### src/rtl/core_pkg.sv
`default_nettype none
// ============================================================================
// Module      : core_pkg
// Description : Shared definitions for the scalar RV32I multi-cycle core.
//               Provides the sequencer state encoding so fetch, decode, ALU,
//               memory and writeback logic all decode the same state bus
//               instead of using literal state numbers.
// Contents    : state_t  - 3-bit sequencer state enum
//               STATE_W  - width of the state bus
//               is_exec_state() - true for states that count as executing
// Revision    : 1.0 - initial release
// ============================================================================
package core_pkg;

    localparam int STATE_W = 3;

    // Code 7 is deliberately unused; the sequencer recovers from it.
    typedef enum logic [STATE_W-1:0] {
        FETCH  = 3'd0,
        DECODE = 3'd1,
        EXEC   = 3'd2,
        MEM    = 3'd3,
        WRITE  = 3'd4,
        HALT   = 3'd5,
        ERROR  = 3'd6
    } state_t;

    // FETCH..WRITE are the states in which the core is doing useful work.
    function automatic logic is_exec_state(input state_t s);
        return (s <= WRITE);
    endfunction

endpackage
`default_nettype wire

### src/rtl/perf_counters.sv
`default_nettype none
// ============================================================================
// Module      : perf_counters
// Description : Cycle and retired-instruction counters for the core.
//               Both counters wrap modulo 2^CNT_W.
// Ports       : clk          - clock
//               rst          - synchronous active-high reset, clears counters
//               inc_cycle    - count one executing cycle
//               inc_instret  - count one retired instruction
//               cycle_cnt    - executing-cycle count
//               instret_cnt  - retired-instruction count
// Revision    : 1.0 - initial release
// ============================================================================
module perf_counters #(
    parameter int CNT_W = 64
) (
    input  logic             clk,
    input  logic             rst,
    input  logic             inc_cycle,
    input  logic             inc_instret,
    output logic [CNT_W-1:0] cycle_cnt,
    output logic [CNT_W-1:0] instret_cnt
);

    logic [CNT_W-1:0] r_cycle_cnt;
    logic [CNT_W-1:0] r_instret_cnt;

    always_ff @(posedge clk) begin
        if (rst) begin
            r_cycle_cnt   <= '0;
            r_instret_cnt <= '0;
        end else begin
            if (inc_cycle) begin
                r_cycle_cnt <= r_cycle_cnt + 1'b1;
            end
            if (inc_instret) begin
                r_instret_cnt <= r_instret_cnt + 1'b1;
            end
        end
    end

    assign cycle_cnt   = r_cycle_cnt;
    assign instret_cnt = r_instret_cnt;

endmodule
`default_nettype wire

### src/rtl/core_sequencer.sv
`default_nettype none
// ============================================================================
// Module      : core_sequencer
// Description : Multi-cycle control FSM for the scalar RV32I core. Drives the
//               shared state bus, sequences the instruction-memory, data-memory
//               and output-port handshakes, pulses register-file and PC write
//               enables, and traps to ERROR on a memory wait-state timeout.
// Ports       : clk, rst                 - clock, synchronous active-high reset
//               imem_ready, dmem_ready   - memory handshake completions
//               out_ready                - output port accepts data
//               mem_read, mem_write      - decoded load/store flags (EXEC on)
//               reg_write, data_out      - decoded rf-write / output flags
//               halt_req                 - external halt request
//               state                    - current sequencer state
//               imem_req, dmem_req       - memory requests
//               instr_we                 - latch fetched instruction
//               out_valid                - output data valid
//               rf_we, pc_we             - writeback strobes
//               cycle_cnt, instret_cnt   - performance counters
//               timeout                  - sticky wait-state timeout flag
// Revision    : 1.0 - initial release
// ============================================================================
module core_sequencer
    import core_pkg::*;
#(
    parameter int MEM_TIMEOUT = 1024,
    parameter int CNT_W       = 64
) (
    input  logic               clk,
    input  logic               rst,
    input  logic               imem_ready,
    input  logic               dmem_ready,
    input  logic               out_ready,
    input  logic               mem_read,
    input  logic               mem_write,
    input  logic               reg_write,
    input  logic               data_out,
    input  logic               halt_req,
    output logic [STATE_W-1:0] state,
    output logic               imem_req,
    output logic               instr_we,
    output logic               dmem_req,
    output logic               out_valid,
    output logic               rf_we,
    output logic               pc_we,
    output logic [CNT_W-1:0]   cycle_cnt,
    output logic [CNT_W-1:0]   instret_cnt,
    output logic               timeout
);

    // A zero limit disables the timeout but still needs a 1-bit counter.
    localparam int WAIT_W = (MEM_TIMEOUT < 1) ? 1 : $clog2(MEM_TIMEOUT + 1);
    localparam logic [WAIT_W-1:0] C_WAIT_LIMIT = WAIT_W'(MEM_TIMEOUT);
    localparam logic              C_TIMEOUT_EN = (MEM_TIMEOUT != 0);

    state_t            r_state;
    logic [WAIT_W-1:0] r_wait_cnt;
    logic              r_timeout;

    logic [WAIT_W-1:0] w_wait_next;
    logic              w_wait_expired;

    assign w_wait_next    = r_wait_cnt + 1'b1;
    // This wait cycle is the MEM_TIMEOUT-th without ready; a ready seen in
    // the same cycle is checked first and wins.
    assign w_wait_expired = C_TIMEOUT_EN && (w_wait_next == C_WAIT_LIMIT);

    always_ff @(posedge clk) begin
        if (rst) begin
            r_state    <= FETCH;
            r_wait_cnt <= '0;
            r_timeout  <= 1'b0;
        end else begin
            // Every state change clears the wait counter; the waiting
            // branches below override this while they stay put.
            r_wait_cnt <= '0;
            case (r_state)
                FETCH: begin
                    if (imem_ready) begin
                        r_state <= DECODE;
                    end else if (w_wait_expired) begin
                        r_state   <= ERROR;
                        r_timeout <= 1'b1;
                    end else if (C_TIMEOUT_EN) begin
                        r_wait_cnt <= w_wait_next;
                    end
                end
                DECODE: begin
                    r_state <= EXEC;
                end
                EXEC: begin
                    // Output instructions hold here with no timeout.
                    if (!data_out || out_ready) begin
                        r_state <= (mem_read || mem_write) ? MEM : WRITE;
                    end
                end
                MEM: begin
                    if (dmem_ready) begin
                        r_state <= WRITE;
                    end else if (w_wait_expired) begin
                        r_state   <= ERROR;
                        r_timeout <= 1'b1;
                    end else if (C_TIMEOUT_EN) begin
                        r_wait_cnt <= w_wait_next;
                    end
                end
                WRITE: begin
                    // Halt is sampled only here so the instruction retires.
                    r_state <= halt_req ? HALT : FETCH;
                end
                HALT: begin
                    if (!halt_req) begin
                        r_state <= FETCH;
                    end
                end
                ERROR: begin
                    r_state <= ERROR;
                end
                default: begin
                    r_state <= FETCH;
                end
            endcase
        end
    end

    // Strobes are gated by rst so outstanding requests drop immediately.
    assign imem_req  = !rst && (r_state == FETCH);
    assign instr_we  = !rst && (r_state == FETCH) && imem_ready;
    assign dmem_req  = !rst && (r_state == MEM);
    assign out_valid = !rst && (r_state == EXEC) && data_out;
    assign rf_we     = !rst && (r_state == WRITE) && reg_write;
    assign pc_we     = !rst && (r_state == WRITE);

    assign state   = r_state;
    assign timeout = r_timeout;

    perf_counters #(
        .CNT_W (CNT_W)
    ) u_perf_counters (
        .clk         (clk),
        .rst         (rst),
        .inc_cycle   (!rst && is_exec_state(r_state)),
        .inc_instret (!rst && (r_state == WRITE)),
        .cycle_cnt   (cycle_cnt),
        .instret_cnt (instret_cnt)
    );

endmodule
`default_nettype wire
### config.mk
export PLATFORM = asap7
export DESIGN_NAME = core_sequencer
export DESIGN_NICKNAME = d
export VERILOG_FILES = /design/src/rtl/core_pkg.sv /design/src/rtl/perf_counters.sv /design/src/rtl/core_sequencer.sv
export SDC_FILE = /design/constraint.sdc
export NUM_CORES = 1
export LEC_CHECK = 0
export BUFFER_PORTS_ARGS = -buffer_cell BUFx2_ASAP7_75t_R
export CAP_MARGIN = 5
export CORE_UTILIZATION = 30
export CORNER = TC
export DETAILED_ROUTE_END_ITERATION = 12
export PLACE_DENSITY_LB_ADDON = 0.08
export SETUP_SLACK_MARGIN = 10.0
export SLEW_MARGIN = 20
export SYNTH_ARGS = -nofsm -noshare
export SYNTH_HDL_FRONTEND = slang
export SYNTH_SLANG_ARGS = --single-unit
### constraint.sdc
# times in ps, capacitances in fF
create_clock -name clk -period 392 [get_ports clk]
set_clock_uncertainty 20 [all_clocks]
set_input_delay 39.2 -clock clk [delete_from_list [all_inputs] [get_ports clk]]
set_output_delay 39.2 -clock clk [all_outputs]
set_load 0.5 [all_outputs]
==> results of run 1 <==
-- logic make-up (layout without fill, tap and decap cells) --
| group | after synthesis | after routing | synth area share [%] |
|---|---|---|---|
| and+or+nand+nor | 431 | 431 | 36.28 |
| buffers and inverters | 175 | 385 | 7.992 |
| DFF | 143 | 143 | 37.35 |
| xor gates and xnor gates | 91 | 91 | 13.12 |
| AOI/OAI and AO/OA | 52 | 52 | 5.262 |
-- Yosys cell counts --
master    number
OR3x1         99
OR4x1         80
BUFx2         28
AOI21x1        5
OR5x1         39
OAI21x1       27
OA22x2         1
BUFx3          8
XNOR2x1        4
OAI22x1        1
INVx1        138
OR2x2         30
BUFx6f         1
AND3x1        50
NAND2x1       20
OA211x2        4
AOI211x1       1
AND4x1         4
OR4x2          1
XOR2x2         2
AND2x4         2
AND2x2        93
NOR3x1         4
OA21x2         5
XNOR2x2       85
AO21x1         8
DFFHQNx1     143
NOR2x1         9
-- cell type report --
class | count | area, um^2 | share of cell area, %
Multi-Input combinational cell | 574 | 61.06 | 44.64
Sequential cell | 143 | 41.70 | 30.48
Timing Repair Buffer | 215 | 16.96 | 12.40
Clock buffer | 27 | 6.401 | 4.679
Inverter | 138 | 6.065 | 4.434
Tap cell | 142 | 4.141 | 3.027
Clock inverter | 5 | 0.4666 | 0.3411
-- critical path: cells and delay by family, from the launching register on --
family	cells	cell delay (ps)
xor+xnor	1	25
simple gates	5	266
flops	1	53
-- what timing repair did --
action	4_1_cts	5_1_grt
setup buffers	0	3
setup endpoints to repair	2	6
resized for setup	2	0
hold buffers	11	1
pin swaps	0	5
hold endpoints to repair	7	1
-- registers in the layout, indices dropped and copies added, names as in the netlist --
| name | count |
|---|---|
| state | 3 |
| u_perf_counters.instret_cnt | 64 |
| u_perf_counters.cycle_cnt | 64 |
| r_wait_cnt | 11 |
| timeout | 1 |
-- stage by stage --
step / setup slack [ps] / utilization (%) / instance area (um^2) / cells
finish: 18.03 / 37.12 / 136.8 / 1244
CTS: 13.74 / 37.03 / 136.5 / 1240
global route: 10.72 / 37.12 / 136.8 / 1244
detailed placement: 9.661 / 34.94 / 128.8 / 1197
global placement: 8.476 / 34.94 / 128.8 / 1197
floorplan: 18.19 / - / 111.7 / 892
-- metal layers --
layer / track usage (%) / wire (um) / up-vias
M7: 0 / 0 / -
M6: 0 / 0 / 0
M5: 1.820 / 66 / 0
M4: 2.465 / 171 / 92
M3: 14.25 / 1291 / 327
M2: 17.53 / 1236 / 4580
M1: - / - / 3399
-- power by group through the flow --
stage	Combinational [W]	Sequential (W)	Clock (W)
5_1_grt	0.0000511	0.000440	0.000566
2_1_floorplan	0.0000362	0.000454	0
3_3_place_gp	0.0000467	0.000456	0
3_5_place_dp	0.0000466	0.000456	0
4_1_cts	0.0000489	0.000441	0.000551
6_report	0.0000480	0.000441	0.000542
-- worst max-delay path by stage --
stage	from	to	slack, ps	cells past startpoint
after floorplan	u_perf_counters.cycle_cnt[25]$_SDFFE_PP0P_	u_perf_counters.cycle_cnt[61]$_SDFFE_PP0P_	18	8
after global placement	u_perf_counters.cycle_cnt[10]$_SDFFE_PP0P_	u_perf_counters.cycle_cnt[38]$_SDFFE_PP0P_	8	7
after CTS	u_perf_counters.cycle_cnt[13]$_SDFFE_PP0P_	u_perf_counters.cycle_cnt[61]$_SDFFE_PP0P_	14	6
after detailed placement	u_perf_counters.cycle_cnt[10]$_SDFFE_PP0P_	u_perf_counters.cycle_cnt[38]$_SDFFE_PP0P_	10	7
after global routing	u_perf_counters.cycle_cnt[9]$_SDFFE_PP0P_	u_perf_counters.cycle_cnt[61]$_SDFFE_PP0P_	11	6
final	u_perf_counters.cycle_cnt[9]$_SDFFE_PP0P_	u_perf_counters.cycle_cnt[61]$_SDFFE_PP0P_	18	6
==> results by group, run 1 <==
Power
  – Overall power: 0.001031 W
  – Combinational power share: 4.7%
  – Clock network power share: 52.5%
  – Int Power: 0.0008133 W
  – Pleak: 147.4 nW
  – Peak VDD IR: 0.003318 V
  – Sw Share: 21.08%
  – Sequential share of power: 42.8%
  – Power per cell area: 7535 mW/mm^2
  – NetSw: 0.0002172 W

Global route
  – Gr usage total: 7.379%
  – Pin count of the biggest net entering global routing: 103
  – Gr ovfl total: 0
  – First-pass GRT wire length: 4223 um
  – Via count of the first global-routing pass: 7963

Worst setup path
  – Max stage delay cell, worst path: OR5x2
  – CP required: 451 ps
  – Launch point of the worst reg-to-reg path: u_perf_counters.cycle_cnt[9]$_SDFFE_PP0P_
  – Crit-path cells: OR5x1 -> OR4x2 -> OR5x2 -> OR5x1 -> XNOR2x1 -> AND2x4
  – Critical Setup Path Class: reg2reg
  – Critical Path Max Stage Delay: 73 ps
  – Crit path max fanout: 7
  – Worst R2R Path Depth: 6
  – FF-to-FF End: u_perf_counters.cycle_cnt[61]$_SDFFE_PP0P_
  – Arrival time at the worst endpoint: 433 ps
  – Reg-to-reg setup timing slack: 18 ps
  – Most used cell, CP: OR5x1
  – CP Capture Type: flop
  – Critical path startpoint category: flop

Clock tree
  – Clock Path Buffers: 2
  – Number of CTS-inserted buffers: 17
  – CTS tree: built
  – # clock sinks: 143
  – CTS clk-pin slew, worst paths: 16 ps
  – CTS root buf: BUFx4
  – H-tree Lvls: 4
  – Clock Latency Late Sink: 87 ps

Timing
  – Fin crit period: 374.0 ps
  – Hold Worst Slack: 11.74 ps
  – Final Max Slew Viols: 0
  – Final setup viols: 0
  – Fin. Hold Viols: 0
  – Slew HR: 67.33%
  – Final TNS setup: 0 ps
  – Slew @ Worst Pin: 104.5 ps
  – Fin crit share: 95.40%
  – Fmax: 2674 MHz
  – Unrepaired setup endpoints after global routing: false

Finish
  – Filler cell count: 1898
  – Antenna cells: 0
  – Fin nets: 1099
  – Area grow syn2layout: 22.51%
  – Commonest non-fill, non-tap cell in the layout: BUFx2
  – Commonest non-fill, non-tap cells in the layout: BUFx2 (159), DFFHQNx1 (143), INVx1 (137)
  – Layout cell share with drive strength beyond 1: 42.92%

Min path
  – Hold Crit Depth: 5
  – Worst hold path class: in2reg
  – Hold Crit Start: out_ready
  – Hold EP: state[1]$_SDFFE_PP0P_

Routing
  – Final ANT Viol Nets: 0
  – Post-route DRC: 0
  – Wire per inst: 2.223 um
  – Drt total wl: 2766 um
  – DRT iter0 DRCs: 159
  – Router iterations before antenna repair: 3
  – Vias per inst: 6.751
  – Vias: 8398

Placement
  – Count of input and output buffers: 147
  – RD Place Congestion: 0.5477
  – Detailed Place HPWL: 2059 um

Logic synthesis
  – Mean area per synthesized cell: 0.1252 um^2
  – Cell taking the most area after synthesis: DFFHQNx1
  – Sequential element share of the synthesized area: 37.35%
  – Ys Warns: 1
  – Mapped Nets: 902
  – Top post-synthesis cells by area: DFFHQNx1 (37%), XNOR2x2 (12%), OR3x1 (7.8%)
  – Distinct cells, synth: 28
  – Post-synthesis register bit count: 143
  – Post-Syn Instances: 892
  – Mapped Area: 111.7 um^2
  – Post-synth top area share: 37.35%

Die
  – Initial Util: 30.30%
  – Die height: 21.29 um
  – # rows: 71
  – # IOs: 148
  – Core area: 368.5 um^2
  – Die X: 21.29 um
  – Die area: 453.3 um^2

Run status
  – Outcome: completed

Flow run
  – Max-cap violations: 0
No activity file was read; power rests on OpenSTA's default activity.
==> run 2: changes to the inputs <==
==> constraint.sdc (replaced) <==
# times in ps, capacitances in fF
create_clock -name clk -period 392 [get_ports clk]
set_clock_uncertainty 20 [all_clocks]
set_input_delay 58.8 -clock clk [delete_from_list [all_inputs] [get_ports clk]]
set_output_delay 58.8 -clock clk [all_outputs]
set_load 0.5 [all_outputs]
==> results by group, run 2 (synthesis gave the netlist of run 1 again) <==
Die
  – # IOs: 148 (unchanged)
  – Core area: 368.5 um^2 (unchanged)
  – Die X: 21.29 um (unchanged)
  – Die area: 453.3 um^2 (unchanged)
  – Initial Util: 30.30% (unchanged)
  – Die height: 21.29 um (unchanged)
  – # rows: 71 (unchanged)

Power
  – Sw Share: 21.73% (was 21.08%)
  – Peak VDD IR: 0.002737 V (was 0.003318 V)
  – Sequential share of power: 46.5% (was 42.8%)
  – Clock network power share: 48.6% (was 52.5%)
  – Int Power: 0.0007436 W (was 0.0008133 W)
  – NetSw: 0.0002065 W (was 0.0002172 W)
  – Pleak: 144.7 nW (was 147.4 nW)
  – Combinational power share: 4.9% (was 4.7%)
  – Power per cell area: 7039 mW/mm^2 (was 7535 mW/mm^2)

Worst setup path
  – Worst R2R Path Depth: 6 (unchanged)
  – CP required: 450 ps (was 451 ps)
  – Launch point of the worst reg-to-reg path: u_perf_counters.cycle_cnt[13]$_SDFFE_PP0P_ (was u_perf_counters.cycle_cnt[9]$_SDFFE_PP0P_)
  – Critical path startpoint category: flop (unchanged)
  – CP Capture Type: flop (unchanged)
  – Arrival time at the worst endpoint: 432 ps (was 433 ps)
  – Critical Setup Path Class: reg2reg (unchanged)
  – Crit path max fanout: 7 (unchanged)
  – Crit path to: u_perf_counters.cycle_cnt[61]$_SDFFE_PP0P_ (unchanged)
  – Crit path from: u_perf_counters.cycle_cnt[13]$_SDFFE_PP0P_ (was u_perf_counters.cycle_cnt[9]$_SDFFE_PP0P_)
  – FF-to-FF End: u_perf_counters.cycle_cnt[61]$_SDFFE_PP0P_ (unchanged)
  – Reg-to-reg setup timing slack: 18 ps (about the same)

Clock tree
  – CTS root buf: BUFx4 (unchanged)
  – CTS tree: built (unchanged)
  – H-tree Lvls: 4 (unchanged)
  – CTS clk-pin slew, worst paths: 15 ps (was 16 ps)
  – Clock Path Buffers: 2 (unchanged)
  – # clock sinks: 143 (unchanged)
  – Clock Latency Late Sink: 87 ps (about the same)
  – Number of CTS-inserted buffers: 17 (unchanged)

Global route
  – Pin count of the biggest net entering global routing: 62 (was 103)
  – Gr usage total: 7.305% (was 7.379%)
  – Via count of the first global-routing pass: 7835 (was 7963)
  – First-pass GRT wire length: 4192 um (was 4223 um)
  – Gr ovfl total: 0 (unchanged)

Min path
  – Worst hold path class: in2reg (unchanged)

Routing
  – M4 WL post-DR: 157 um (was 171 um)
  – DRT iter0 DRCs: 153 (was 159)
  – Wire per inst: 2.228 um (was 2.223 um)
  – Final ANT Viol Nets: 0 (unchanged)
  – Router iterations before antenna repair: 3 (unchanged)
  – Drt total wl: 2754 um (was 2766 um)
  – Vias: 8317 (was 8398)
  – WL M2: 1255 um (was 1236 um)
  – Wire length on M3: 1264 um (was 1291 um)
  – Vias per inst: 6.729 (was 6.751)
  – Post-route DRC: 0 (unchanged)

Finish
  – Final instance area: 135.0 um^2 (was 136.8 um^2)
  – Commonest non-fill, non-tap cell in the layout: BUFx2 (unchanged)
  – Layout cell share with drive strength beyond 1: 42.60% (was 42.92%)
  – Filler cell count: 1894 (was 1898)
  – FF+latch area: 41.70 um^2 (unchanged)
  – Multi-input gate area: 61.06 um^2 (unchanged)
  – Area grow syn2layout: 20.89% (was 22.51%)
  – Antenna cells: 0 (unchanged)
  – Fin cells: 1236 (was 1244)
  – Fin nets: 1092 (was 1099)
  – Commonest non-fill, non-tap cells in the layout: BUFx2 (152), DFFHQNx1 (143), INVx1 (136) (was BUFx2 (159), DFFHQNx1 (143), INVx1 (137))

Timing
  – Final TNS setup: 0 ps (unchanged)
  – Final Max Slew Viols: 0 (unchanged)
  – Fin. Hold Viols: 0 (unchanged)
  – Fin crit share: 95.40% (about the same)
  – Slew @ Worst Pin: 107.3 ps (was 104.5 ps)
  – Hold Worst Slack: 7.713 ps (was 11.74 ps)
  – Min setup slack post-route: 18.04 ps (was 18.03 ps)
  – Slew HR: 66.46% (was 67.33%)
  – Final setup viols: 0 (unchanged)
  – Unrepaired setup endpoints after global routing: true (was false)
  – Fin crit period: 374.0 ps (about the same)
  – Fmax: 2674 MHz (about the same)

Placement
  – RD Place Congestion: 0.5496 (was 0.5477)
  – Placed cell area: 128.6 um^2 (was 128.8 um^2)
  – Post-Place Cells: 1197 (unchanged)
  – Pre-CTS setup slack: 11.64 ps (was 9.661 ps)
  – Count of input and output buffers: 147 (unchanged)
  – Detailed Place HPWL: 2068 um (was 2059 um)

Run status
  – Outcome: completed (unchanged)

Flow run
  – Max-cap violations: 0 (unchanged)
-- run 2: layout make-up --
class                   count  area share (%)
clock inverters             6          0.3240
repair buffers            208           12.09
clock buffers              25           3.889
well taps                 142           3.068
flip-flops and latches    143           30.89
inverters                 138           4.504
multi-input cells         574           45.24
-- run 2: routing by layer --
metal  global-route usage [%]  part of all wire [%]  up-vias
M5                      2.034                   2.8        0
M3                      13.87                    46      351
M6                          0                     0        0
M4                      2.234                   5.7       98
M7                          0                     0        -
M2                      17.62                    46     4484
M1                          -                     -     3384
-- run 2: timing repair --
action	in CTS	in global routing
gates resized for setup	1	3
hold buffers	4	0
endpoints found under the setup margin	1	10
setup buffers	0	4
hold endpoints to repair	3	0
pin swaps	0	2
-- run 2: worst max-delay path: stages, from the launching register on --
cell and delay [ps]:
DFFHQNx1 52, OR5x1 59, OR4x2 57, OR5x2 74, OR5x1 57, XNOR2x1 25, AND2x4 19
-- run 2: per-stage QoR --
stage	power [W]	utilization [%]
CTS	0.0009589	36.52
finish	0.0009502	36.63
global placement	0.0005017	34.89
detailed placement	0.0005016	34.89
global route	0.0009747	36.63
floorplan	0.0004906	-
-- run 2: worst min-delay path by stage --
stage                              from                  endpoint  slack (ps)  depth (start not counted)
6_report                     dmem_ready      timeout$_SDFFE_PP0P_           8                          4
5_1_grt                      dmem_ready      timeout$_SDFFE_PP0P_           2                          4
4_1_cts                      dmem_ready      timeout$_SDFFE_PP0P_           2                          4
3_5_place_dp   r_wait_cnt[6]$_SDFF_PP0_  r_wait_cnt[6]$_SDFF_PP0_          45                          2
3_3_place_gp   r_wait_cnt[4]$_SDFF_PP0_  r_wait_cnt[4]$_SDFF_PP0_          45                          2
2_1_floorplan  r_wait_cnt[4]$_SDFF_PP0_  r_wait_cnt[4]$_SDFF_PP0_          43                          2
-- run 2: power by group through the flow --
| stage | Clock [W] | Combinational (W) | Sequential, W |
|---|---|---|---|
| 2_1_floorplan | 0 | 0.0000362 | 0.000454 |
| 3_3_place_gp | 0 | 0.0000461 | 0.000456 |
| 3_5_place_dp | 0 | 0.0000460 | 0.000456 |
| 4_1_cts | 0.000470 | 0.0000473 | 0.000441 |
| 5_1_grt | 0.000484 | 0.0000498 | 0.000440 |
| 6_report | 0.000462 | 0.0000467 | 0.000441 |
==> run 3: changes to the inputs <==
--- a/config.mk
+++ b/config.mk
@@ -5,7 +5,7 @@
 export SDC_FILE = /design/constraint.sdc
 export NUM_CORES = 1
 export LEC_CHECK = 0
-export BUFFER_PORTS_ARGS = -buffer_cell BUFx2_ASAP7_75t_R
+export BUFFER_PORTS_ARGS = -buffer_cell BUFx4_ASAP7_75t_R
 export CAP_MARGIN = 5
 export CORE_UTILIZATION = 30
 export CORNER = TC
==> results by group, run 3 (synthesis gave the netlist of run 1 again) <==
Run status
  – Outcome: completed (unchanged)

Die
  – # rows: 71 (unchanged)
  – Die X: 21.29 um (unchanged)
  – Die area: 453.3 um^2 (unchanged)
  – Die height: 21.29 um (unchanged)
  – # IOs: 148 (unchanged)
  – Core area: 368.5 um^2 (unchanged)
  – Initial Util: 30.30% (unchanged)

Worst setup path
  – FF-to-FF End: u_perf_counters.cycle_cnt[59]$_SDFFE_PP0P_ (was u_perf_counters.cycle_cnt[61]$_SDFFE_PP0P_)
  – Launch point of the worst reg-to-reg path: u_perf_counters.cycle_cnt[9]$_SDFFE_PP0P_ (was u_perf_counters.cycle_cnt[13]$_SDFFE_PP0P_)
  – Crit path from: u_perf_counters.cycle_cnt[9]$_SDFFE_PP0P_ (was u_perf_counters.cycle_cnt[13]$_SDFFE_PP0P_)
  – Reg-to-reg setup timing slack: 25 ps (was 18 ps)
  – Crit path to: u_perf_counters.cycle_cnt[59]$_SDFFE_PP0P_ (was u_perf_counters.cycle_cnt[61]$_SDFFE_PP0P_)
  – CP Capture Type: flop (unchanged)
  – Worst R2R Path Depth: 7 (was 6)
  – Crit path max fanout: 6 (was 7)
  – Critical Setup Path Class: reg2reg (unchanged)
  – Max stage delay cell, worst path: DFFHQNx1 (was OR5x2)
  – Critical Path Max Stage Delay: 62 ps (was 74 ps)
  – Critical path startpoint category: flop (unchanged)
  – Arrival time at the worst endpoint: 418 ps (was 432 ps)
  – Crit-path cells: OR5x1 -> OR4x2 -> OR4x1 -> BUFx3 -> OR3x1 -> XNOR2x2 -> AND2x2 (was OR5x1 -> OR4x2 -> OR5x2 -> OR5x1 -> XNOR2x1 -> AND2x4)
  – CP required: 443 ps (was 450 ps)

Clock tree
  – CTS root buf: BUFx4 (unchanged)
  – H-tree Lvls: 4 (unchanged)
  – Clock Path Buffers: 2 (unchanged)
  – Number of CTS-inserted buffers: 17 (unchanged)
  – Clock Latency Late Sink: 87 ps (about the same)
  – CTS tree: built (unchanged)
  – # clock sinks: 143 (unchanged)
  – CTS clk-pin slew, worst paths: 16 ps (was 15 ps)

Timing
  – Final Max Slew Viols: 0 (unchanged)
  – Slew @ Worst Pin: 171.0 ps (was 107.3 ps)
  – Final TNS setup: 0 ps (unchanged)
  – Slew HR: 46.58% (was 66.46%)
  – Hold Worst Slack: 18.82 ps (was 7.713 ps)
  – Fmax: 2723 MHz (was 2674 MHz)
  – Fin. Hold Viols: 0 (unchanged)
  – Final setup viols: 0 (unchanged)
  – Fin crit period: 367.2 ps (was 374.0 ps)
  – Fin crit share: 93.68% (was 95.40%)
  – Unrepaired setup endpoints after global routing: false (was true)

Finish
  – Commonest non-fill, non-tap cell in the layout: BUFx4 (was BUFx2)
  – Commonest non-fill, non-tap cells in the layout: BUFx4 (148), DFFHQNx1 (143), INVx1 (136) (was BUFx2 (152), DFFHQNx1 (143), INVx1 (136))
  – Multi-input gate area: 61.03 um^2 (was 61.06 um^2)
  – Final instance area: 140.1 um^2 (was 135.0 um^2)
  – Area grow syn2layout: 25.49% (was 20.89%)
  – Filler cell count: 1900 (was 1894)
  – Antenna cells: 0 (unchanged)
  – Layout cell share with drive strength beyond 1: 42.62% (was 42.60%)
  – Fin nets: 1095 (was 1092)
  – FF+latch area: 41.70 um^2 (unchanged)

Routing
  – Drt total wl: 2754 um (unchanged)
  – Vias: 8436 (was 8317)
  – Vias per inst: 6.803 (was 6.729)
  – M4 WL post-DR: 160 um (was 157 um)
  – Post-route DRC: 0 (unchanged)
  – Router iterations before antenna repair: 4 (was 3)
  – Wire length on M3: 1287 um (was 1264 um)
  – Wire per inst: 2.221 um (was 2.228 um)
  – Final ANT Viol Nets: 0 (unchanged)
  – WL M2: 1231 um (was 1255 um)
  – DRT iter0 DRCs: 199 (was 153)

Power
  – Sequential share of power: 45.0% (was 46.5%)
  – Pleak: 159.8 nW (was 144.7 nW)
  – Sw Share: 23.19% (was 21.73%)
  – Int Power: 0.0007517 W (was 0.0007436 W)
  – Clock network power share: 50.0% (was 48.6%)
  – Combinational power share: 5.0% (was 4.9%)
  – Peak VDD IR: 0.002574 V (was 0.002737 V)
  – Power per cell area: 6986 mW/mm^2 (was 7039 mW/mm^2)
  – NetSw: 0.0002270 W (was 0.0002065 W)

Placement
  – Placed cell area: 133.4 um^2 (was 128.6 um^2)
  – Detailed Place HPWL: 2059 um (was 2068 um)
  – RD Place Congestion: 0.5403 (was 0.5496)
  – Count of input and output buffers: 147 (unchanged)

Global route
  – Gr usage total: 7.355% (was 7.305%)
  – Pin count of the biggest net entering global routing: 71 (was 62)
  – First-pass GRT wire length: 4228 um (was 4192 um)
  – Gr ovfl total: 0 (unchanged)
  – Via count of the first global-routing pass: 7806 (was 7835)

Min path
  – Worst hold path class: in2reg (unchanged)

Flow run
  – Max-cap violations: 0 (unchanged)
## run 3: area by class of cell
class | count | area share (%)
clock buffers | 22 | 3.632
clock inverters | 10 | 0.8637
inverters | 138 | 4.339
multi-input cells | 574 | 43.56
flip-flops and latches | 143 | 29.76
well taps | 142 | 2.955
repair buffers | 211 | 14.89
## run 3: critical path, delay by kind of cell (launching register included)
| family | cells | cell delay, ps |
|---|---|---|
| xor gates and xnor gates | 1 | 29 |
| buffers and inverters | 1 | 31 |
| and+or+nand+nor | 5 | 208 |
| DFF | 1 | 62 |
## run 3: power groups by stage
stage	combinational, W	clock (W)	sequential, W
2_1_floorplan	0.0000362	0	0.000454
3_3_place_gp	0.0000488	0	0.000456
3_5_place_dp	0.0000486	0	0.000456
4_1_cts	0.0000500	0.000497	0.000440
5_1_grt	0.0000525	0.000512	0.000439
6_report	0.0000494	0.000489	0.000440
## run 3: metrics by stage
step	total power (W)	setup slack, ps	std cells	utilization [%]
after floorplan	0.0004906	18.19	892	-
after CTS	0.0009878	19.87	1239	38.00
final	0.0009789	24.76	1240	38.02
after detailed placement	0.0005042	21.49	1203	36.20
after global routing	0.001004	12.61	1240	38.02
after global placement	0.0005044	22.47	1203	36.20
## run 3: how the worst min path moves through the flow
stage	slack (ps)	end	startpoint	cells past startpoint
after CTS	2	state[0]$_SDFFE_PP0P_	dmem_ready	4
final	19	state[2]$_SDFFE_PP0P_	halt_req	6
after global placement	45	r_wait_cnt[6]$_SDFF_PP0_	r_wait_cnt[6]$_SDFF_PP0_	2
after floorplan	43	r_wait_cnt[4]$_SDFF_PP0_	r_wait_cnt[4]$_SDFF_PP0_	2
after global routing	12	state[0]$_SDFFE_PP0P_	out_ready	4
after detailed placement	45	r_wait_cnt[8]$_SDFF_PP0_	r_wait_cnt[8]$_SDFF_PP0_	2
## run 3: what timing repair did
action                                  CTS  global route
endpoints found under the setup margin    1             1
hold endpoints to repair                  5             1
setup buffers                             1             0
resized for setup                         1             1
pin swaps                                 0             1
hold buffers                              3             1
## run 3: metal layers
layer	GRT usage, %	vias up	share of wire [%]
M7	0	-	0
M6	0	0	0
M5	2.007	0	2.7
M4	2.507	99	5.8
M3	13.94	348	47
M2	17.56	4598	45
M1	-	3391	-
